Note: the PDK is modified. The flow below ran on ASAP7 with modified .lib files, in which the cells' delays, pin capacitances and power were randomly rescaled. The results are therefore not those of the original ASAP7. The other PDK files (.lef, .gds, wire RC) are unchanged.

**src/rtl/load_store_unit_pkg.sv**
```systemverilog
// Shared load/store unit types: store widths, byte strobes and the
// store drain FSM state encoding.
package load_store_unit_pkg;

  localparam int unsigned ADDR_W = 32;
  localparam int unsigned DATA_W = 32;
  localparam int unsigned STRB_W = DATA_W / 8;

  typedef enum logic [1:0] {
    BYTE = 2'b00,
    HALF = 2'b01,
    WORD = 2'b10
  } store_width_t;

  typedef logic [STRB_W-1:0] store_strobe_t;

  typedef enum logic [1:0] {
    DRAIN_IDLE      = 2'b00,
    DRAIN_REQUEST   = 2'b01,
    DRAIN_WAIT_DONE = 2'b10
  } drain_state_t;

endpackage

```
**src/rtl/store_lane_aligner.sv**
```systemverilog
// Combinational lane aligner: turns a right-aligned store (width, address
// low bits, data) into byte strobes and lane-replicated write data, and
// flags accesses that cross their natural alignment.
//   offset     in   address[1:0]
//   width      in   store width
//   data       in   right-aligned store data
//   strobe     out  byte enables
//   lane_data  out  data replicated onto every lane it may occupy
//   misaligned out  access is not naturally aligned
module store_lane_aligner
  import load_store_unit_pkg::*;
(
  input  logic [1:0]        offset,
  input  store_width_t      width,
  input  logic [DATA_W-1:0] data,
  output store_strobe_t     strobe,
  output logic [DATA_W-1:0] lane_data,
  output logic              misaligned
);

  always_comb begin
    strobe     = '0;
    lane_data  = data;
    misaligned = 1'b0;
    case (width)
      BYTE: begin
        strobe    = store_strobe_t'(4'b0001 << offset);
        lane_data = {4{data[7:0]}};
      end
      HALF: begin
        strobe     = offset[1] ? 4'b1100 : 4'b0011;
        lane_data  = {2{data[15:0]}};
        misaligned = offset[0];
      end
      WORD: begin
        strobe     = 4'b1111;
        misaligned = (offset != 2'b00);
      end
      // Unencoded width cannot be written safely; drop it as misaligned.
      default: misaligned = 1'b1;
    endcase
  end

endmodule

```
**src/rtl/store_drain_controller.sv**
```systemverilog
// Store drain controller: pops committed entries from the store buffer head
// and issues them as word-aligned, byte-strobed memory writes, retrying
// failed writes up to MAX_RETRY extra times.
//   clk_i, rst_n_i                          clock, async active-low reset
//   buffer_empty_i/valid_i/address_i/
//   data_i/width_i                          store buffer head entry
//   pull_request_o                          pop pulse (combinational, IDLE only)
//   mem_request_o/address_o/data_o/strobe_o write request payload
//   mem_ready_i, mem_done_i, mem_error_i    memory handshake and completion
//   misaligned_o, write_error_o             drop-reason pulses
//   idle_o                                  no store in flight, buffer empty
module store_drain_controller
  import load_store_unit_pkg::*;
#(
  parameter int unsigned MAX_RETRY = 3
) (
  input  logic              clk_i,
  input  logic              rst_n_i,
  input  logic              buffer_empty_i,
  input  logic              buffer_valid_i,
  input  logic [ADDR_W-1:0] buffer_address_i,
  input  logic [DATA_W-1:0] buffer_data_i,
  input  store_width_t      buffer_width_i,
  output logic              pull_request_o,
  output logic              mem_request_o,
  output logic [ADDR_W-1:0] mem_address_o,
  output logic [DATA_W-1:0] mem_data_o,
  output store_strobe_t     mem_strobe_o,
  input  logic              mem_ready_i,
  input  logic              mem_done_i,
  input  logic              mem_error_i,
  output logic              misaligned_o,
  output logic              write_error_o,
  output logic              idle_o
);

  localparam int unsigned RETRY_W = $clog2(MAX_RETRY + 1);

  drain_state_t        state, state_next;
  logic [RETRY_W-1:0]  retry, retry_next;
  logic                request_next, misaligned_next, write_error_next;
  logic                latch;
  store_strobe_t       lane_strobe;
  logic [DATA_W-1:0]   lane_data;
  logic                lane_misaligned;

  store_lane_aligner u_aligner (
    .offset     (buffer_address_i[1:0]),
    .width      (buffer_width_i),
    .data       (buffer_data_i),
    .strobe     (lane_strobe),
    .lane_data  (lane_data),
    .misaligned (lane_misaligned)
  );

  // Pop is gated by reset so nothing leaves the buffer while held in reset.
  assign pull_request_o = rst_n_i & (state == DRAIN_IDLE) & ~buffer_empty_i & buffer_valid_i;
  assign idle_o         = (state == DRAIN_IDLE) & buffer_empty_i;

  // State register
  always_ff @(posedge clk_i or negedge rst_n_i) begin
    if (!rst_n_i) begin
      state <= DRAIN_IDLE;
      retry <= '0;
    end else begin
      state <= state_next;
      retry <= retry_next;
    end
  end

  // Next-state and next-output decode
  always_comb begin
    state_next       = state;
    retry_next       = retry;
    request_next     = 1'b0;
    misaligned_next  = 1'b0;
    write_error_next = 1'b0;
    latch            = 1'b0;
    case (state)
      DRAIN_IDLE: begin
        if (pull_request_o) begin
          latch = 1'b1;
          if (lane_misaligned) begin
            misaligned_next = 1'b1;
          end else begin
            state_next   = DRAIN_REQUEST;
            request_next = 1'b1;
            retry_next   = '0;
          end
        end
      end
      DRAIN_REQUEST: begin
        if (mem_ready_i) state_next   = DRAIN_WAIT_DONE;
        else             request_next = 1'b1;
      end
      DRAIN_WAIT_DONE: begin
        if (mem_done_i) begin
          if (!mem_error_i) begin
            state_next = DRAIN_IDLE;
          end else if (retry < RETRY_W'(MAX_RETRY)) begin
            // Only incremented below the limit, so the count never wraps.
            retry_next   = retry + RETRY_W'(1);
            state_next   = DRAIN_REQUEST;
            request_next = 1'b1;
          end else begin
            write_error_next = 1'b1;
            state_next       = DRAIN_IDLE;
          end
        end
      end
      default: state_next = DRAIN_IDLE;
    endcase
  end

  // Registered outputs; the payload holds the popped entry across retries.
  always_ff @(posedge clk_i or negedge rst_n_i) begin
    if (!rst_n_i) begin
      mem_request_o <= 1'b0;
      misaligned_o  <= 1'b0;
      write_error_o <= 1'b0;
      mem_address_o <= '0;
      mem_data_o    <= '0;
      mem_strobe_o  <= '0;
    end else begin
      mem_request_o <= request_next;
      misaligned_o  <= misaligned_next;
      write_error_o <= write_error_next;
      if (latch) begin
        mem_address_o <= {buffer_address_i[ADDR_W-1:2], 2'b00};
        mem_data_o    <= lane_data;
        mem_strobe_o  <= lane_strobe;
      end
    end
  end

endmodule
```
**config.mk**
```make
export PLATFORM = asap7
export DESIGN_NAME = store_drain_controller
export DESIGN_NICKNAME = d
export VERILOG_FILES = /design/src/rtl/load_store_unit_pkg.sv /design/src/rtl/store_lane_aligner.sv /design/src/rtl/store_drain_controller.sv
export SDC_FILE = /design/constraint.sdc
export NUM_CORES = 1
export LEC_CHECK = 0
export ABC_AREA = 1
export BUFFER_PORTS_ARGS = -buffer_cell BUFx2_ASAP7_75t_R
export CORE_MARGIN = 1
export CORE_UTILIZATION = 48
export CORNER = WC
export CTS_CLUSTER_DIAMETER = 30
export DETAILED_ROUTE_END_ITERATION = 7
export MAX_ROUTING_LAYER = M5
export PLACE_DENSITY = 0.85
export SLEW_MARGIN = 10
export SYNTH_ARGS = -nofsm -noshare
export SYNTH_HDL_FRONTEND = slang
export SYNTH_HIERARCHICAL = 1
export SYNTH_MINIMUM_KEEP_SIZE = 0
export SYNTH_SLANG_ARGS = --single-unit
export WC_NLDM_LIB_FILES = /design/modified/asap7sc7p5t_AO_RVT_SS_nldm_211120.lib /design/modified/asap7sc7p5t_INVBUF_RVT_SS_nldm_220122.lib /design/modified/asap7sc7p5t_OA_RVT_SS_nldm_211120.lib /design/modified/asap7sc7p5t_SIMPLE_RVT_SS_nldm_211120.lib /design/modified/asap7sc7p5t_SEQ_RVT_SS_nldm_220123.lib
```
**constraint.sdc**
```tcl
# times in ps, capacitances in fF
create_clock -name clk_i -period 227 [get_ports clk_i]
set_clock_uncertainty 20 [all_clocks]
set_input_delay 45.4 -clock clk_i [delete_from_list [all_inputs] [get_ports clk_i]]
set_output_delay 45.4 -clock clk_i [all_outputs]
set_load 10 [all_outputs]
```
**asap7_excerpts/config.mk**
```make
# Some lines of asap7/config.mk
# A value set with ?= is a default, which the design's own settings replace.
export DONT_USE_CELLS          = *x1p*_ASAP7* *xp*_ASAP7*
export DONT_USE_CELLS          += SDF* ICG*
export PLACE_DENSITY ?= 0.60
export MIN_ROUTING_LAYER       ?= M2
export MIN_CLK_ROUTING_LAYER   ?= M4
export MAX_ROUTING_LAYER       ?= M7
```
**asap7_excerpts/tech.lef**
```lef
# Some lines of asap7/lef/asap7_tech_1x_201209.lef
LAYER M1
  TYPE ROUTING ;
  DIRECTION VERTICAL ;
  PITCH 0.036 ;
  WIDTH 0.018 ;
END M1
LAYER M2
  TYPE ROUTING ;
  DIRECTION HORIZONTAL ;
  WIDTH 0.018 ;
  PITCH 0.045 0.036 ;
END M2
LAYER M3
  TYPE ROUTING ;
  DIRECTION VERTICAL ;
  PITCH 0.036 ;
  WIDTH 0.018 ;
END M3
LAYER M4
  TYPE ROUTING ;
  DIRECTION HORIZONTAL ;
  PITCH 0.048 ;
  WIDTH 0.024 ;
END M4
LAYER M5
  TYPE ROUTING ;
  DIRECTION VERTICAL ;
  PITCH 0.048 ;
  WIDTH 0.024 ;
END M5
LAYER M6
  TYPE ROUTING ;
  DIRECTION HORIZONTAL ;
  PITCH 0.064 ;
  WIDTH 0.032 ;
END M6
LAYER M7
  TYPE ROUTING ;
  DIRECTION VERTICAL ;
  PITCH 0.064 ;
  WIDTH 0.032 ;
  TYPE ROUTING ;
  DIRECTION VERTICAL ;
END M7
# Some lines of asap7/lef/asap7sc7p5t_28_R_1x_220121a.lef
SITE asap7sc7p5t
  CLASS CORE ;
  SIZE 0.054 BY 0.270 ;
END asap7sc7p5t
```
**asap7_excerpts/setRC.tcl**
```tcl
# Some lines of asap7/setRC.tcl
# kohm/um and fF/um, for estimates until the routed wires are extracted.
set_layer_rc -layer M2 -resistance 4.62311E-02 -capacitance 1.84542E-01
set_layer_rc -layer M3 -resistance 3.63251E-02 -capacitance 1.53955E-01
set_layer_rc -layer M4 -resistance 2.03083E-02 -capacitance 1.89434E-01
set_layer_rc -layer M5 -resistance 1.93005E-02 -capacitance 1.71593E-01
set_layer_rc -layer M6 -resistance 1.18619E-02 -capacitance 1.76146E-01
set_layer_rc -layer M7 -resistance 1.25311E-02 -capacitance 1.47030E-01
set_wire_rc -signal -resistance 3.23151E-02 -capacitance 1.73323E-01
set_wire_rc -clock -resistance 5.13971E-02 -capacitance 1.44549E-01
```
**asap7_excerpts/modified/cells.lib**
```liberty
/* Modified .lib (not the original ASAP7 values) */
/* Excerpt of the modified library that the flow read. Cells: for some kinds of gate, the type with
   the most instances after synthesis of the first run. Some cells of the worst setup path after
   synthesis of the first run are included. Delay tables are given for some arcs of that path, cut
   to the rows and columns near its slews and loads. The other tables are samples, cut to their
   first index points. Units and nominal conditions, the same in each file, are given once. Other
   cells, attributes and tables are omitted. */
/* /design/modified/asap7sc7p5t_AO_RVT_SS_nldm_211120.lib (modified) */
library (asap7sc7p5t_AO_RVT_SS_nldm_211120) {
  delay_model : table_lookup;
  capacitive_load_unit (1,ff);
  leakage_power_unit : "1pW";
  time_unit : "1ps";
  voltage_unit : "1V";
  nom_voltage : 0.63;
  lu_table_template (delay_template_7x7_x1) {
    variable_1 : input_net_transition;
    variable_2 : total_output_net_capacitance;
  }
  cell (AO21x1_ASAP7_75t_R) {
    area : 0.08748;
    leakage_power () {
      value : 590.361;
    }
    pin (Y) {
      direction : output;
      function : "(A1 * A2) + (B)";
      timing () {
        related_pin : "A1";
        timing_sense : positive_unate;
        timing_type : combinational;
        cell_rise (delay_template_7x7_x1) {
          index_1 ("5, 10");
          index_2 ("0.72, 1.44, 2.88");
          values ( \
            "23.0586, 27.9653, 37.0054", \
            "24.2386, 29.1482, 38.1869" \
          );
        }
      }
    }
    pin (A1) {
      direction : input;
      capacitance : 0.514506;
    }
    pin (A2) {
      direction : input;
      capacitance : 0.528252;
    }
    pin (B) {
      direction : input;
      capacitance : 0.529141;
    }
  }
}
/* /design/modified/asap7sc7p5t_INVBUF_RVT_SS_nldm_220122.lib (modified) */
library (asap7sc7p5t_INVBUF_RVT_SS_nldm_211120) {
  lu_table_template (delay_template_7x7_x1) {
    variable_1 : input_net_transition;
    variable_2 : total_output_net_capacitance;
  }
  cell (BUFx2_ASAP7_75t_R) {
    area : 0.0729;
    leakage_power () {
      value : 1395.57;
    }
    pin (Y) {
      direction : output;
      function : "A";
    }
    pin (A) {
      direction : input;
      capacitance : 0.541955;
    }
  }
  cell (BUFx6f_ASAP7_75t_R) {
    area : 0.1458;
    pin (Y) {
      direction : output;
      function : "A";
      timing () {
        related_pin : "A";
        timing_sense : positive_unate;
        timing_type : combinational;
        cell_fall (delay_template_7x7_x1) {
          index_1 ("10, 20, 40");
          index_2 ("5.76, 11.52, 23.04");
          values ( \
            "26.0652, 31.1464, 40.2508", \
            "29.2952, 34.4327, 43.5283", \
            "35.5775, 40.6881, 49.7512" \
          );
        }
      }
    }
    pin (A) {
      direction : input;
      capacitance : 1.19759;
    }
  }
  cell (INVx1_ASAP7_75t_R) {
    area : 0.04374;
    leakage_power () {
      value : 431.366;
    }
    pin (Y) {
      direction : output;
      function : "!A";
      timing () {
        related_pin : "A";
        timing_sense : negative_unate;
        timing_type : combinational;
        cell_rise (delay_template_7x7_x1) {
          index_1 ("5, 10");
          index_2 ("0.72, 1.44, 2.88");
          values ( \
            "7.45202, 10.9675, 17.909", \
            "8.77913, 12.3188, 19.2683" \
          );
        }
      }
    }
    pin (A) {
      direction : input;
      capacitance : 0.682944;
    }
  }
}
/* /design/modified/asap7sc7p5t_OA_RVT_SS_nldm_211120.lib (modified) */
library (asap7sc7p5t_OA_RVT_SS_nldm_211120) {
  lu_table_template (delay_template_7x7_x1) {
    variable_1 : input_net_transition;
    variable_2 : total_output_net_capacitance;
  }
  power_lut_template (power_template_7x7_x1) {
    variable_1 : input_transition_time;
    variable_2 : total_output_net_capacitance;
  }
  cell (OAI21x1_ASAP7_75t_R) {
    area : 0.11664;
    leakage_power () {
      value : 1374.63;
    }
    pin (Y) {
      direction : output;
      function : "(!A1 * !A2) + (!B)";
      timing () {
        related_pin : "A1";
        timing_sense : negative_unate;
        timing_type : combinational;
        cell_rise (delay_template_7x7_x1) {
          index_1 ("5, 10, 20");
          index_2 ("0.72, 1.44, 2.88");
          values ( \
            "7.85829, 10.2899, 15.0785", \
            "8.59191, 11.012, 15.835", \
            "10.1652, 12.5913, 17.4232" \
          );
        }
      }
      internal_power () {
        related_pin : "B";
        when : "(!A1 * A2)";
        rise_power (power_template_7x7_x1) {
          index_1 ("5, 10");
          index_2 ("0.72, 1.44");
          values ( \
            "0.21606, 0.218763", \
            "0.212219, 0.214917" \
          );
        }
      }
    }
    pin (A1) {
      direction : input;
      capacitance : 0.945981;
    }
    pin (A2) {
      direction : input;
      capacitance : 0.804418;
    }
    pin (B) {
      direction : input;
      capacitance : 1.07416;
    }
  }
}
/* /design/modified/asap7sc7p5t_SIMPLE_RVT_SS_nldm_211120.lib (modified) */
library (asap7sc7p5t_SIMPLE_RVT_SS_nldm_211120) {
  lu_table_template (delay_template_7x7_x1) {
    variable_1 : input_net_transition;
    variable_2 : total_output_net_capacitance;
  }
  power_lut_template (power_template_7x7_x1) {
    variable_1 : input_transition_time;
    variable_2 : total_output_net_capacitance;
  }
  cell (AND4x1_ASAP7_75t_R) {
    area : 0.10206;
    leakage_power () {
      value : 747.036;
    }
    pin (Y) {
      direction : output;
      function : "(A * B * C * D)";
      timing () {
        related_pin : "A";
        timing_sense : positive_unate;
        timing_type : combinational;
        cell_rise (delay_template_7x7_x1) {
          index_1 ("5, 10");
          index_2 ("0.72, 1.44");
          values ( \
            "31.738, 37.0147", \
            "32.5792, 37.8371" \
          );
        }
      }
    }
    pin (A) {
      direction : input;
      capacitance : 0.508816;
    }
    pin (B) {
      direction : input;
      capacitance : 0.470066;
    }
    pin (C) {
      direction : input;
      capacitance : 0.466724;
    }
    pin (D) {
      direction : input;
      capacitance : 0.484363;
    }
  }
  cell (NAND2x1_ASAP7_75t_R) {
    area : 0.08748;
    leakage_power () {
      value : 581.343;
    }
    pin (Y) {
      direction : output;
      function : "(!A) + (!B)";
      internal_power () {
        related_pin : "B";
        rise_power (power_template_7x7_x1) {
          index_1 ("5, 10");
          index_2 ("0.72, 1.44");
          values ( \
            "0.165672, 0.170854", \
            "0.158868, 0.165357" \
          );
        }
      }
    }
    pin (A) {
      direction : input;
      capacitance : 1.00814;
    }
    pin (B) {
      direction : input;
      capacitance : 1.00764;
    }
  }
  cell (NAND2x2_ASAP7_75t_R) {
    area : 0.1458;
    pin (Y) {
      direction : output;
      function : "(!A) + (!B)";
      timing () {
        related_pin : "A";
        timing_sense : negative_unate;
        timing_type : combinational;
        cell_rise (delay_template_7x7_x1) {
          index_1 ("20, 40, 80, 160");
          index_2 ("2.88, 5.76");
          values ( \
            "18.957, 26.0963", \
            "24.6463, 31.9476", \
            "33.2533, 42.659", \
            "45.2449, 58.0301" \
          );
        }
      }
    }
    pin (A) {
      direction : input;
      capacitance : 1.95243;
    }
    pin (B) {
      direction : input;
      capacitance : 2.08294;
    }
  }
  cell (NOR2x1_ASAP7_75t_R) {
    area : 0.08748;
    leakage_power () {
      value : 973.822;
    }
    pin (Y) {
      direction : output;
      function : "(!A * !B)";
    }
    pin (A) {
      direction : input;
      capacitance : 0.808576;
    }
    pin (B) {
      direction : input;
      capacitance : 0.821862;
    }
  }
  cell (NOR3x2_ASAP7_75t_R) {
    area : 0.2916;
    pin (Y) {
      direction : output;
      function : "(!A * !B * !C)";
      timing () {
        related_pin : "A";
        timing_sense : negative_unate;
        timing_type : combinational;
        cell_fall (delay_template_7x7_x1) {
          index_1 ("10, 20, 40, 80");
          index_2 ("2.88, 5.76, 11.52");
          values ( \
            "12.3567, 17.5535, 27.4583", \
            "14.9094, 20.0878, 30.0154", \
            "19.6645, 25.2251, 35.3443", \
            "26.6837, 34.26, 45.9129" \
          );
        }
      }
    }
    pin (A) {
      direction : input;
      capacitance : 2.15296;
    }
    pin (B) {
      direction : input;
      capacitance : 2.09564;
    }
    pin (C) {
      direction : input;
      capacitance : 1.92658;
    }
  }
  cell (OR3x1_ASAP7_75t_R) {
    area : 0.08748;
    leakage_power () {
      value : 805.166;
    }
    pin (Y) {
      direction : output;
      function : "(A) + (B) + (C)";
      timing () {
        related_pin : "A";
        timing_sense : positive_unate;
        timing_type : combinational;
        cell_rise (delay_template_7x7_x1) {
          index_1 ("5, 10");
          index_2 ("0.72, 1.44");
          values ( \
            "18.6733, 23.4039", \
            "20.3661, 25.12" \
          );
        }
      }
    }
    pin (A) {
      direction : input;
      capacitance : 0.648031;
    }
    pin (B) {
      direction : input;
      capacitance : 0.602866;
    }
    pin (C) {
      direction : input;
      capacitance : 0.60348;
    }
  }
  cell (TIEHIx1_ASAP7_75t_R) {
    area : 0.04374;
    leakage_power () {
      value : 0.451408;
    }
    pin (H) {
      direction : output;
      function : "1";
    }
  }
}
/* /design/modified/asap7sc7p5t_SEQ_RVT_SS_nldm_220123.lib (modified) */
library (asap7sc7p5t_SEQ_RVT_SS_nldm_220123) {
  lu_table_template (delay_template_7x7) {
    variable_1 : input_net_transition;
    variable_2 : total_output_net_capacitance;
  }
  power_lut_template (passive_power_template_7x1) {
    variable_1 : input_transition_time;
  }
  cell (DFFASRHQNx1_ASAP7_75t_R) {
    area : 0.37908;
    leakage_power () {
      value : 2282.5;
    }
    pin (QN) {
      direction : output;
      function : "IQN";
      timing () {
        related_pin : "CLK";
        timing_sense : non_unate;
        timing_type : rising_edge;
        cell_fall (delay_template_7x7) {
          index_1 ("5, 10");
          index_2 ("1.44, 2.88, 5.76");
          values ( \
            "47.5402, 55.0638, 65.9553", \
            "48.5223, 56.0475, 66.9316" \
          );
        }
      }
    }
    pin (CLK) {
      direction : input;
      capacitance : 0.433982;
      internal_power () {
        when : "(!D * !RESETN * !SETN * !QN)";
        rise_power (passive_power_template_7x1) {
          index_1 ("5, 10, 20");
          values ( \
            "0.275948, 0.273905, 0.270668" \
          );
        }
      }
    }
    pin (D) {
      direction : input;
      capacitance : 0.527811;
    }
    pin (RESETN) {
      direction : input;
      capacitance : 0.704025;
    }
    pin (SETN) {
      direction : input;
      capacitance : 1.02641;
    }
    ff (IQN,IQNN) {
      clear : "!SETN";
      clocked_on : "CLK";
      next_state : "!D";
      preset : "!RESETN";
    }
  }
}
```
Results with the modified .lib:
# After elaboration in Yosys (flattened, before gate mapping)
# Index checks and enable logic that the tools add are counted.
[word_totals] regBits=73 in_bits=73 output_inout_bits=73 wordCells=65
[classes] add_sub_neg=1 magnitude_cmp=1 eq_ne=10 shifts=1 n_mux=33 bitwise=5 reduce_logical=6
[op_table] operator="32-bit one-hot mux with 2 select lines" count=1
[op_table] operator="2-bit two-way mux" count=9
[op_table] operator="1-bit two-way mux" count=17
[op_table] operator="2-bit != test, second input constant" count=6
[op_table] operator="4-bit one-hot mux with 3 select lines" count=1
[op_table] operator="1-bit one-hot mux with 3 select lines" count=2
[op_table] operator="2-bit one-hot mux with 3 select lines" count=1
[op_table] operator="6-bit AND reduction" count=1
[op_table] operator="1-bit bitwise AND" count=4
[op_table] operator="2-bit by 1-bit equality test with 1-bit output, second input constant" count=2
[op_table] operator="2-bit equality test, second input constant" count=2
[op_table] operator="2-bit logical NOT" count=2
[op_table] operator="4-bit two-way mux" count=1
[op_table] operator="2-bit one-hot mux with 2 select lines" count=1
[op_table] operator="4-bit AND reduction" count=1
[op_table] operator="2-bit nonzero test" count=2
[op_table] operator="1-bit by 2-bit << shifter with 4-bit output, first input constant" count=1
[op_table] operator="2-bit by 1-bit adder with 2-bit output, second input constant" count=1
[op_table] operator="2-bit < comparator, second input constant" count=1
[op_table] operator="1-bit NOT" count=1

# Depth between registers and ports, before layout
# Gate-level depths: netlist of the first run.
[logic_depth] depth_word=6 depth_mapped=9 mapped_depth_nobuf=8

# Modules after synthesis
# The synthesis of the first run kept the hierarchy.
[modules_own_cells] module="store_drain_controller" instances=1 cells_each=330 area_per_inst_um2=49.528 seq_area_each_um2=27.673
[modules_own_cells] module="store_lane_aligner" instances=1 cells_each=111 area_per_inst_um2=10.366 seq_area_each_um2=0.000

# Worst setup path after synthesis of the first run
# No wires, ideal clock.
[synth_timing] path_type="register -> output" startpoint="register state[1]" endpoint="output pull_request_o" t_arrival_ps=190.5 required_time_ps=161.6 slack_ps=-28.9 path_stages_with_launch=5 path_buffers=2 path_cell_list="DFFASRHQNx1 > NAND2x2 > NOR3x2 > BUFx6f > BUFx6f"
[synth_via] elab_chain_cells=4
[synth_rtl] element="start: declaration" line_no="store_drain_controller.sv:39" text="drain_state_t state, state_next;"
[synth_rtl] element="start signal: assignment" line_no="store_drain_controller.sv:66" text="state <= state_next;"
[synth_rtl] element="2-bit logical NOT" line_no="store_drain_controller.sv:57" text="assign pull_request_o = rst_n_i & (state == DRAIN_IDLE) & ~buffer_empty_i & buffer_valid_i;"
[synth_rtl] element="1-bit bitwise AND (3 in a row)" line_no="store_drain_controller.sv:57"
[synth_rtl] element="end: declaration" line_no="store_drain_controller.sv:24" text="output logic pull_request_o,"
# Every way passes these cells.

# Worst setup path after layout of the first run
[layout_timing] startpoint="register state[1]" endpoint="register mem_address_o[17]"
[layout_via] elab_chain_cells=6
[layout_rtl] element="2-bit logical NOT *" line_no="store_drain_controller.sv:57, store_drain_controller.sv:79"
[layout_rtl] element="1-bit bitwise AND (3 in a row)" line_no="store_drain_controller.sv:57"
[layout_rtl] element="1-bit two-way mux" line_no="store_drain_controller.sv:81" text="if (pull_request_o) begin"
[layout_rtl] element="1-bit two-way mux *" line_no="store_drain_controller.sv:79" text="case (state)"
[layout_rtl] element="end signal: assignment" line_no="store_drain_controller.sv:129" text="mem_address_o <= {buffer_address_i[ADDR_W-1:2], 2'b00};"
[layout_rtl] element="end: declaration" line_no="store_drain_controller.sv:26" text="output logic [ADDR_W-1:0] mem_address_o,"
# Mark *: on every way between the ends. The rest lies on a longest branch, timed or not.
# A chain may end at the register's enable or synchronous reset.

# Cells and area after synthesis of the first run, for the excerpt's cell types
[synth_cell_usage] lib_cell="OAI21x1" count=110 area_um2=12.830
[synth_cell_usage] lib_cell="INVx1" count=109 area_um2=4.768
[synth_cell_usage] lib_cell="NAND2x1" count=91 area_um2=7.961
[synth_cell_usage] lib_cell="DFFASRHQNx1" count=73 area_um2=27.673
[synth_cell_usage] lib_cell="BUFx2" count=11 area_um2=0.802
[synth_cell_usage] lib_cell="NOR2x1" count=8 area_um2=0.700
[synth_cell_usage] lib_cell="NAND2x2" count=5 area_um2=0.729
[synth_cell_usage] lib_cell="BUFx6f" count=2 area_um2=0.292
[synth_cell_usage] lib_cell="NOR3x2" count=1 area_um2=0.292
[synth_cell_usage] lib_cell="AND4x1" count=1 area_um2=0.102
[synth_cell_usage] lib_cell="AO21x1" count=1 area_um2=0.087
[synth_cell_usage] lib_cell="OR3x1" count=1 area_um2=0.087
[synth_cell_usage] lib_cell="TIEHIx1" count=1 area_um2=0.044
[synth_cell_usage] lib_cell="types not in the excerpt (11)" count=27 area_um2=3.528
[synth_cell_usage] lib_cell="total" count=441 area_um2=59.895

# Worst setup path after synthesis of the first run, arc by arc
# No wires, ideal clock.
[synth_path_start] path_type="register -> output" launch_clock_arrival_ps=0.0
[synth_path_arcs] lib_cell="DFFASRHQNx1" arc="CLK->QN" edges="rise->fall" input_slew_ps=0.0 load_cap_fF=4.65 cell_delay_ps=60.8
[synth_path_arcs] lib_cell="NAND2x2" arc="A->Y" edges="fall->rise" input_slew_ps=40.6 load_cap_fF=4.99 cell_delay_ps=30.1
[synth_path_arcs] lib_cell="NOR3x2" arc="A->Y" edges="rise->fall" input_slew_ps=38.0 load_cap_fF=5.51 cell_delay_ps=24.2
[synth_path_arcs] lib_cell="BUFx6f" arc="A->Y" edges="fall->fall" input_slew_ps=29.7 load_cap_fF=9.74 cell_delay_ps=35.9
[synth_path_arcs] lib_cell="BUFx6f" arc="A->Y" edges="fall->fall" input_slew_ps=21.6 load_cap_fF=17.22 cell_delay_ps=39.4
[synth_path_end] t_arrival_ps=190.5 required_time_ps=161.6 slack_ps=-28.9

Results with the modified .lib:
==> qor.csv, run 1 <==
metric,value,unit
Routed Antenna Nets,0,
sequential area share after synthesis,46.20,%
Comb pwr share,62.8,%
# placed instances,732,
period utilization,131.1,%
CTS HTree Levels,3,
clock share of power,7.3,%
synthesized area per cell,0.1358,sq um
FF/Latch Area,27.67,sq um
"Max stage delay cell, worst path",DFFASRHQNx1,
crit path max fanout,8,
layout cell share with drive strength beyond 1,50.90,%
final WL,1879,um
"Buf+Inv Stages, Crit Path",5,
peak supply drop,20.30,mV
Yosys top cell by area,DFFASRHQNx1,
Via density,5.975,
r2r setup slk,-71,ps
Cell Pwr Density,24000,nW/um^2
Final Hold Viols,0,
Area Overhead vs Synth,71.86,%
post-synthesis cell count,441,
CTS buffer count,9,
largest net degree at the start of global routing,74,
final setup vio count,144,
fin crit period,297.6,ps
HP Class,primary input to flip-flop,
Yosys warning total,33,
Net Sw Frac,46.72,%
ranking of synthesized cells by area,"DFFASRHQNx1 (46%), OAI21x1 (21%), NAND2x1 (13%)",
Worst Tran Pin Value,205.0,ps
Rows,41,
Pre-antenna DRT Iters,3,
CP startpoint kind,flip-flop,
global-route wire length before repair,2570,um
final worst slack,-70.58,ps
port bufs,143,
max-cap violations,0,
Die Height,13.17,um
Final GP Congestion,0.6238,
Worst EP required,287,ps
Critical Path Sink Type,flip-flop,
nets,954,
sequential power share,29.9,%
initial core utilization,48.64,%
leak pwr,940.3,nW
die width,13.17,um
CTS clock-pin slew for the worst setup and hold paths,36,ps
register bit count reported by yosys,73,
Antenna diodes,0,
clk buf depth,2,
Core Box Area,123.1,sq um
hold_sp,buffer_data_i[20],
Synth cell types,24,
fin cells,968,
max-slew violation count,0,
WL per Instance,1.941,um
cell area after synthesis,59.90,sq um
GRT overflow,0,
Worst R2R Start,state[1]$_DFFE_PN0P_,
CTS tree,built,
critical path class,flip-flop to flip-flop,
drt drc,0,
relative slew slack,35.92,%
run status,finished with violations,
area occupied by multi-input gates,25.03,sq um
Max Clk Rate,3.360,GHz
die footprint,173.4,sq um
Initial DRC Count,97,
unrepaired setup endpoints after global routing,true,
Root Driver,BUFx4,
CP max stage delay,64,ps
Final HPWL DP,963.3,um
crit path cell chain,NAND2x2 -> NOR3x2 -> BUFx2 -> BUFx6f -> BUFx12f -> BUFx6f -> BUFx16f -> NAND2x1 -> OAI21x1,
vias after detailed routing,5784,
worst skew pair latency,85,ps
Int Pwr,1.315,mW
launch point of the worst path,state[1]$_DFFE_PN0P_,
vias in the first global route,5289,
Fillers,402,
crit-path leading delay family,buffers and inverters,
GRT Util Overall,15.01,%
Synth top area share,46.20,%
setup TNS,-5555,ps
failing checks,negative setup slack,
Worst path most repeated cell,BUFx6f,
Net Sw Power,1.154,mW
Sink Count,73,
worst path arrival time,357,ps
I/O pin total,146,
==> power groups by stage <==
stage	logic, mW	registers (mW)	clock network (mW)
CTS	1.40	0.728	0.179
global placement	1.01	0.753	0
floorplan	0.797	0.742	0
global route	1.59	0.745	0.189
finish	1.55	0.738	0.180
detailed placement	1.02	0.757	0
==> path summary, 6_finish.rpt <==
check | end | depth (start not counted)
worst min-delay path | mem_data_o[20]$_DFFE_PN0P_ | 6
min in group asynchronous | mem_address_o[26]$_DFFE_PN0P_ | 2
worst max-delay path | mem_address_o[17]$_DFFE_PN0P_ | 9
worst min register to register | mem_address_o[4]$_DFFE_PN0P_ | 1
max in group asynchronous | mem_data_o[19]$_DFFE_PN0P_ | 2
worst max register to register | mem_address_o[17]$_DFFE_PN0P_ | 9
==> worst register-to-register path, delay by kind of cell (launching register included) <==
family,cells,stage delay [ps]
AND/OR/NAND/NOR,3,58
AO/OA/AOI/OAI,1,10
buffers and inverters,5,140
flip-flops,1,64
==> final cells by class <==
type / count / area share [%]
clock inverters: 7 / 0.5099
tie cells: 75 / 3.187
well taps: 82 / 2.323
multi-input cells: 227 / 24.32
inverters: 111 / 5.071
flip-flops and latches: 73 / 26.88
repair buffers: 384 / 36.81
clock buffers: 9 / 0.8923
==> logic make-up (layout without fill, tap and decap cells) <==
| family | Yosys count | after routing | synth area share [%] |
|---|---|---|---|
| and+or+nand+nor | 110 | 110 | 17.02 |
| buffers and inverters | 139 | 511 | 13.61 |
| other | 2 | 75 | 0.1461 |
| DFF | 73 | 73 | 46.20 |
| AOI/OAI and AO/OA | 117 | 117 | 23.03 |
==> state kept, by name, summed over array words and instances (netlist names) <==
| name | count |
|---|---|
| mem_address_o | 30 |
| mem_data_o | 32 |
| mem_request_o | 1 |
| mem_strobe_o | 4 |
| misaligned_o | 1 |
| retry | 2 |
| state | 2 |
| write_error_o | 1 |
==> metrics by stage <==
step,worst slack [ps],hold slack [ps],utilization [%],cell area [sq um],power [mW]
2_1_floorplan,-22.54,10.43,-,63.22,1.539
4_1_cts,-62.38,2.749,76.84,94.62,2.309
3_3_place_gp,-21.01,20.53,61.13,75.28,1.763
6_report,-70.58,5.948,83.59,102.9,2.470
5_1_grt,-75.86,3.011,83.59,102.9,2.528
3_5_place_dp,-22.19,20.74,61.13,75.28,1.778
==> synth_stat cells <==
library cell and instances:
OR3x1 1, NAND2x2 5, OA22x2 1, TIEHIx1 1
INVx3 1, BUFx6f 2, INVx1 109, NOR2x1 8
TIELOx1 1, NAND2x1 91, NOR2x2 1, BUFx3 6
BUFx4f 5, BUFx2 11, BUFx12f 4, OAI22x1 5
AO21x1 1, AND4x1 1, AND3x1 1, OAI21x1 110
DFFASRHQNx1 73, INVx2 1, NOR3x2 1, AND2x2 1
==> layer usage <==
| metal | global-route usage (%) | wire length, um | vias to the layer above |
|---|---|---|---|
| M3 | 24.70 | 1014 | 479 |
| M7 | - | 0 | - |
| M5 | 3.839 | 62 | 0 |
| M4 | 3.611 | 205 | 76 |
| M6 | - | 0 | 0 |
| M2 | 23.91 | 597 | 3112 |
| M1 | - | - | 2117 |
==> layout by cell type (no fill, tap or decap), drive strengths merged, types with 2 or more instances in the layout <==
| cell type | n |
|---|---|
| NAND2 | 96 |
| INV | 118 |
| OAI22 | 5 |
| BUF | 393 |
| NOR2 | 9 |
| DFFASRHQN | 73 |
| TIELO | 2 |
| OAI21 | 110 |
| TIEHI | 73 |
==> repair_timing <==
item,in CTS,in global routing
pin swaps,2,3
resized for setup,222,64
hold buffers,109,0
endpoints found under the hold margin,73,0
cloned,2,13
setup buffers,56,43
setup endpoints to repair,128,142
Power figures use the tool's default switching activity.
==> inputs of run 2 (changes only) <==
Settings changed: BUFFER_PORTS_ARGS -buffer_cell BUFx2_ASAP7_75t_R to default, CORE_UTILIZATION 48 to 57, DONT_BUFFER_PORTS from default to 1, PLACE_DENSITY 0.85 to 0.84, SETUP_SLACK_MARGIN from default to 10.0.
Results with the modified .lib:
==> run 2 against run 1 <==
The flow now stops in global routing (5_1_grt). Synthesized cell count did not move. Area after synthesis did not move.
==> qor.csv, run 2 <==
metric,value,unit
CTS HTree Levels,3,
Final GP Congestion,0.6055,
Worst endpoint type,top-level output,
Error,[ERROR DPL-0033] detailed placement checks failed during check placement.,
Root Driver,BUFx2,
Stopped at,global routing (5_1_grt),
largest net degree at the start of global routing,74,
CTS buffer count,9,
Synth top area share,46.20,%
Die Height,12.25,um
port bufs,0,
clk buf depth,2,
placed cell area,63.71,sq um
Synth cell types,24,
dominant cell by count in the synthesized netlist,OAI21x1,
I/O pin total,146,
die width,12.25,um
synthesized area per cell,0.1358,sq um
sequential area share after synthesis,46.20,%
cell area after synthesis,59.90,sq um
Yosys warning total,33,
initial core utilization,58.74,%
# placed instances,573,
"Primary FF master, synth",DFFASRHQNx1,
post-synthesis cell count,441,
Yosys top cell by area,DFFASRHQNx1,
Sink Count,73,
run status,aborted with a tool error,
register bit count reported by yosys,73,
share of flip-flops with an asynchronous set or reset,100.0,%
GR repair worst EP,idle_o,
Final HPWL DP,878.1,um
Commonest cells post-synth,"OAI21x1 (110), INVx1 (109), NAND2x1 (91)",
Rows,37,
ranking of synthesized cells by area,"DFFASRHQNx1 (46%), OAI21x1 (21%), NAND2x1 (13%)",
[run 2: cell counts after synthesis]
No cell type changed its count.
[run 2: logic make-up after synthesis]
logic type	synth area share, %
buffers and inverters	13.61
AO/OA/AOI/OAI	23.03
AND/OR/NAND/NOR	17.02
flip-flops	46.20
other	0.1461
[run 2: timing repair]
item / CTS
endpoints found under the setup margin: 136
setup buffers: 67
pin swaps: 2
hold buffers: 137
gates cloned: 18
hold endpoints to repair: 146
[run 2: through the flow]
stage / setup TNS [ps] / setup WS [ps]
floorplan: -460.2 / -22.54
global placement: -14.86 / -2.213
detailed placement: -30.27 / -3.616
CTS: -4213 / -85.88
==> inputs of run 3 (changes only) <==
Settings changed: CORE_UTILIZATION 57 to 40, CTS_CLUSTER_DIAMETER 30 to default, MAX_ROUTING_LAYER M5 to default, PLACE_DENSITY 0.84 to default, PLACE_DENSITY_LB_ADDON from default to 0.15, SETUP_SLACK_MARGIN 10.0 to default.
Clock period 227 ps to 300 ps, I/O delays scaled along.
Results with the modified .lib:
==> run 3 against run 2 <==
The run now ends clean.
==> qor.csv, run 3 (same netlist as run 1, synthesis figures left out) <==
metric,value,unit
Rows,45,
GRT overflow,0,
Final GP Congestion,0.5552,
Worst EP required,220,ps
period utilization,99.17,%
initial core utilization,40.39,%
hold_sp,buffer_data_i[14],
Final Hold Viols,0,
Net Sw Power,0.7157,mW
HP Class,primary input to flip-flop,
CTS HTree Levels,3,
worst skew pair latency,81,ps
Critical Path Sink Type,primary output,
WL per Instance,1.744,um
peak supply drop,3.562,mV
most frequent cells in the layout,"BUFx2 (140), OAI21x1 (110), INVx1 (108)",
final WL,1278,um
Sink Count,73,
Int Pwr,0.6452,mW
leak pwr,455.3,nW
Die Height,14.24,um
Net Sw Frac,52.57,%
area occupied by multi-input gates,24.00,sq um
Area Overhead vs Synth,24.73,%
sequential power share,41.5,%
Max Clk Rate,3.361,GHz
Cell Pwr Density,18220,nW/um^2
nets,713,
routed wl M3,614,um
drt drc,0,
Routed Antenna Nets,0,
CTS clock-pin slew for the worst setup and hold paths,30,ps
vias after detailed routing,4229,
clk buf depth,2,
crit path max fanout,5,
port bufs,0,
Final HPWL DP,901.5,um
Antenna diodes,0,
vias in the first global route,4113,
FF/Latch Area,27.67,sq um
fin crit period,297.5,ps
reg2reg end,mem_data_o[6]$_DFFE_PN0P_,
CP startpoint kind,flip-flop,
Core Box Area,148.3,sq um
Root Driver,BUFx4,
run status,"complete, no violations",
die width,14.24,um
hold depth,5,
placed cell area,63.04,sq um
setup TNS,0,ps
Setup crit end,pull_request_o,
layout cell share with drive strength beyond 1,26.44,%
clock share of power,8.9,%
Comb pwr share,49.5,%
"commonest non-fill, non-tap cell in the layout",BUFx2,
max-cap violations,0,
top flop regs,"mem_data_o (32), mem_address_o (30), mem_strobe_o (4)",
global-route wire length before repair,2036,um
CTS tree,built,
final worst slack,2.490,ps
relative slew slack,46.86,%
unrepaired setup endpoints after global routing,true,
Final Power,1.361,mW
Fillers,779,
M4 wire length,121,um
die footprint,202.7,sq um
M2 wire length,471,um
final setup vio count,0,
worst path arrival time,218,ps
r2r setup slk,11,ps
GRT Util Overall,8.064,%
Pre-antenna DRT Iters,4,
critical path class,flip-flop to primary output,
max reg flops,32,
Via density,5.769,
Worst Tran Pin Value,170.1,ps
Setup WS pre-CTS,29.25,ps
launch point of the worst path,state[1]$_DFFE_PN0P_,
CTS buffer count,9,
Reg2Reg Depth,7,
largest net degree at the start of global routing,74,
I/O pin total,146,
Reg with most FFs,mem_data_o,
Post-Layout Inst Area,74.71,sq um
Initial DRC Count,54,
max-slew violation count,0,
Worst R2R Start,state[1]$_DFFE_PN0P_,
[run 3: cell type report]
class	instances	share of cell area, %
Multi-Input combinational cell	227	32.12
Sequential cell	73	37.04
Tap cell	90	3.513
Timing Repair Buffer	143	14.66
Inverter	111	6.577
Tie cell	75	4.391
Clock inverter	1	0.07806
Clock buffer	13	1.620
[run 3: worst min path at each step]
stage	to	slack [ps]
6_report	mem_data_o[14]$_DFFE_PN0P_	5
5_1_grt	mem_address_o[14]$_DFFE_PN0P_	0.7
4_1_cts	mem_address_o[13]$_DFFE_PN0P_	-18
3_5_place_dp	mem_address_o[2]$_DFFE_PN0P_	21
3_3_place_gp	mem_address_o[7]$_DFFE_PN0P_	21
2_1_floorplan	mem_address_o[21]$_DFFE_PN0P_	20
[run 3: worst max-delay path, stage by stage, from the launching register on]
cell         delay, ps
DFFASRHQNx1         61
NAND2x2             23
NOR3x2              17
BUFx12f             30
[run 3: per-layer routing]
layer,GRT usage [%],share of wire (%),vias up
M1,-,-,1633
M2,17.66,37,2277
M3,15.58,48,232
M4,3.015,9.5,87
M5,3.435,5.5,0
M6,0,0,0
M7,0,0,-
[run 3: metrics by stage]
stage / util (%) / hold slack, ps / std cells
2_1_floorplan: - / 19.56 / 514
3_3_place_gp: 42.52 / 20.56 / 581
3_5_place_dp: 42.52 / 20.80 / 581
4_1_cts: 49.74 / -17.61 / 721
5_1_grt: 50.38 / 0.7237 / 733
6_report: 50.38 / 4.985 / 733
[run 3: what timing repair did]
item	4_1_cts	5_1_grt
hold buffers	121	12
pin swaps	2	2
setup buffers	4	0
endpoints found under the setup margin	2	6
endpoints found under the hold margin	146	13
gates cloned	1	0
[run 3: power by group through the flow]
stage	Combinational, mW	Clock (mW)	Sequential (mW)
finish	0.674	0.122	0.565
global route	0.699	0.133	0.573
CTS	0.676	0.125	0.566
detailed placement	0.622	0	0.575
global placement	0.620	0	0.573
floorplan	0.602	0	0.562
==> inputs of run 4 (changes only) <==
Settings changed: SYNTH_HIERARCHICAL 1 to default, SYNTH_MINIMUM_KEEP_SIZE 0 to default.
Results with the modified .lib:
==> run 4 against run 3 <==
Via count increased by 1.9%. Sequential power fell by 36%. Worst setup slack improved by 8.4 ps. Clock-buffer cell count is 1 higher. Final area rose by 0.43%. Register-to-register slack gained 3 ps. Sequential share of layout area shrank 0.16 points. Die area decreased by 4.7%. Critical path depth is 1 higher. Largest cell class unchanged.
==> qor.csv, run 4 <==
metric,value,unit
max-slew violation count,0,
crit path cell chain,INVx2 -> NOR2x2 -> NAND2x2 -> INVx4,
final core occ,54.65,%
"Primary FF master, synth",DFFASRHQNx1,
Final HPWL DP,847.8,um
M4 wire length,115,um
routed wl M3,587,um
# placed instances,559,
worst skew pair latency,82,ps
GRT overflow,0,
GRT Util Overall,7.890,%
Reg2Reg Depth,7,
share of flip-flops with an asynchronous set or reset,100.0,%
WL per Instance,1.689,um
worst path arrival time,209,ps
M2 wire length,461,um
Max Clk Rate,3.459,GHz
vias in the first global route,3998,
Sink Count,73,
Fillers,783,
max-cap violations,0,
critical path class,flip-flop to primary output,
Reg with most FFs,mem_data_o,
Pre-antenna DRT Iters,3,
fin cells,749,
CTS HTree Levels,3,
fin crit period,289.1,ps
ranking of synthesized cells by area,"DFFASRHQNx1 (49%), NAND2x1 (14%), OA21x2 (9.5%)",
Antenna diodes,0,
relative slew slack,46.95,%
die width,13.90,um
Rows,43,
largest net degree at the start of global routing,74,
reg2reg end,mem_address_o[7]$_DFFE_PN0P_,
layout cell share with drive strength beyond 1,40.87,%
Die Height,13.90,um
Setup crit end,pull_request_o,
die footprint,193.2,sq um
Final Hold Viols,0,
final setup vio count,0,
clk buf depth,2,
Worst EP required,220,ps
hold depth,6,
final WL,1265,um
unrepaired setup endpoints after global routing,true,
period utilization,96.37,%
nets,731,
max reg flops,32,
HP Class,primary input to flip-flop,
drt drc,0,
Core Box Area,137.3,sq um
initial core utilization,41.27,%
Area Overhead vs Synth,32.42,%
Critical Path Sink Type,primary output,
Worst Tran Pin Value,169.8,ps
run status,"complete, no violations",
Cell Pwr Density,11310,nW/um^2
leak pwr,446.1,nW
global-route wire length before repair,1926,um
CTS buffer count,9,
dominant cell by count in the synthesized netlist,INVx1,
Commonest cells post-synth,"INVx1 (94), NAND2x1 (92), DFFASRHQNx1 (73)",
"commonest non-fill, non-tap cell in the layout",BUFx2,
Yosys top cell by area,DFFASRHQNx1,
vias after detailed routing,4310,
most frequent cells in the layout,"BUFx2 (176), INVx1 (92), NAND2x1 (92)",
Worst R2R Start,state[1]$_DFFE_PN0P_,
Synth cell types,22,
CTS tree,built,
cell area after synthesis,56.66,sq um
synthesized area per cell,0.1362,sq um
I/O pin total,146,
port bufs,0,
peak supply drop,4.492,mV
crit path max fanout,3,
Yosys warning total,1,
CP startpoint kind,flip-flop,
Synth top area share,48.84,%
Initial DRC Count,75,
"Max stage delay cell, worst path",DFFASRHQNx1,
Routed Antenna Nets,0,
Final GP Congestion,0.5561,
Root Driver,BUFx4,
post-synthesis cell count,416,
sequential area share after synthesis,48.84,%
register bit count reported by yosys,73,
CP max stage delay,59,ps
CTS clock-pin slew for the worst setup and hold paths,30,ps
top flop regs,"mem_data_o (32), mem_address_o (30), mem_strobe_o (4)",
r2r setup slk,14,ps
launch point of the worst path,state[1]$_DFFE_PN0P_,
Via density,5.754,
[run 4: logic make-up after synthesis]
group / count (synthesis) / synth area share, %
compound gates: 109 / 20.87
buf+inv: 117 / 12.04
flops: 73 / 48.84
other cells: 2 / 0.1544
simple gates: 115 / 18.09
[run 4: worst min-delay path by stage]
stage                         startpoint                       endpoint  slack [ps]
finish               buffer_address_i[0]           retry[0]$_DFFE_PN0P_           4
global route        buffer_address_i[24]  mem_address_o[24]$_DFFE_PN0P_        -0.3
CTS                 buffer_address_i[22]  mem_address_o[22]$_DFFE_PN0P_         -22
detailed placement               rst_n_i  mem_address_o[10]$_DFFE_PN0P_          27
global placement                 rst_n_i  mem_address_o[10]$_DFFE_PN0P_          27
floorplan                        rst_n_i  mem_address_o[10]$_DFFE_PN0P_          25
[run 4: power by group]
group	switching (mW)	internal [mW]	total, mW
sequential	0.0301	0.331	0.361
combinational	0.254	0.0874	0.342
clock	0.0735	0.0720	0.146
[run 4: area by class of cell]
| type | count | area (sq um) | share of cell area, % |
|---|---|---|---|
| multi-input cells | 224 | 22.15 | 29.52 |
| clock inverters | 2 | 0.1312 | 0.1749 |
| inverters | 96 | 4.287 | 5.713 |
| repair buffers | 179 | 13.41 | 17.88 |
| tie cells | 75 | 3.281 | 4.372 |
| flip-flops and latches | 73 | 27.67 | 36.88 |
| clock buffers | 14 | 1.589 | 2.118 |
| well taps | 86 | 2.508 | 3.342 |
[run 4: per-layer routing]
layer	share of wire, %	vias to the layer above	global-route usage [%]
M1	-	1661	-
M2	36	2271	16.97
M3	46	283	14.92
M4	9.1	95	2.688
M5	8.0	0	4.538
M6	0	0	0
M7	0	-	0
[run 4: worst max-delay path, delay by kind of cell (launching register included)]
family	cells	cell delay, ps
DFF	1	59
buffers and inverters	2	33
and+or+nand+nor	2	32
[run 4: repair_timing]
| item | in CTS | in global routing |
|---|---|---|
| hold buffers | 116 | 53 |
| hold endpoints to repair | 146 | 39 |
| setup buffers | 1 | 4 |
| endpoints found under the setup margin | 2 | 19 |
| pin swaps | 1 | 0 |
| cloned | 0 | 0 |
[run 4: stage by stage]
step           hold WS (ps)  instance area (sq um)  worst slack, ps  TNS, ps  total power, mW
2_1_floorplan         25.03                  59.87            11.60        0           0.6593
3_3_place_gp          27.42                  60.40            29.24        0           0.6694
3_5_place_dp          26.88                  60.40            28.01        0           0.6710
4_1_cts              -22.19                  70.87           -1.562   -1.562           0.8452
5_1_grt             -0.3142                  75.03          -0.3275  -0.3275           0.8755
6_report              3.756                  75.03            10.89        0           0.8486
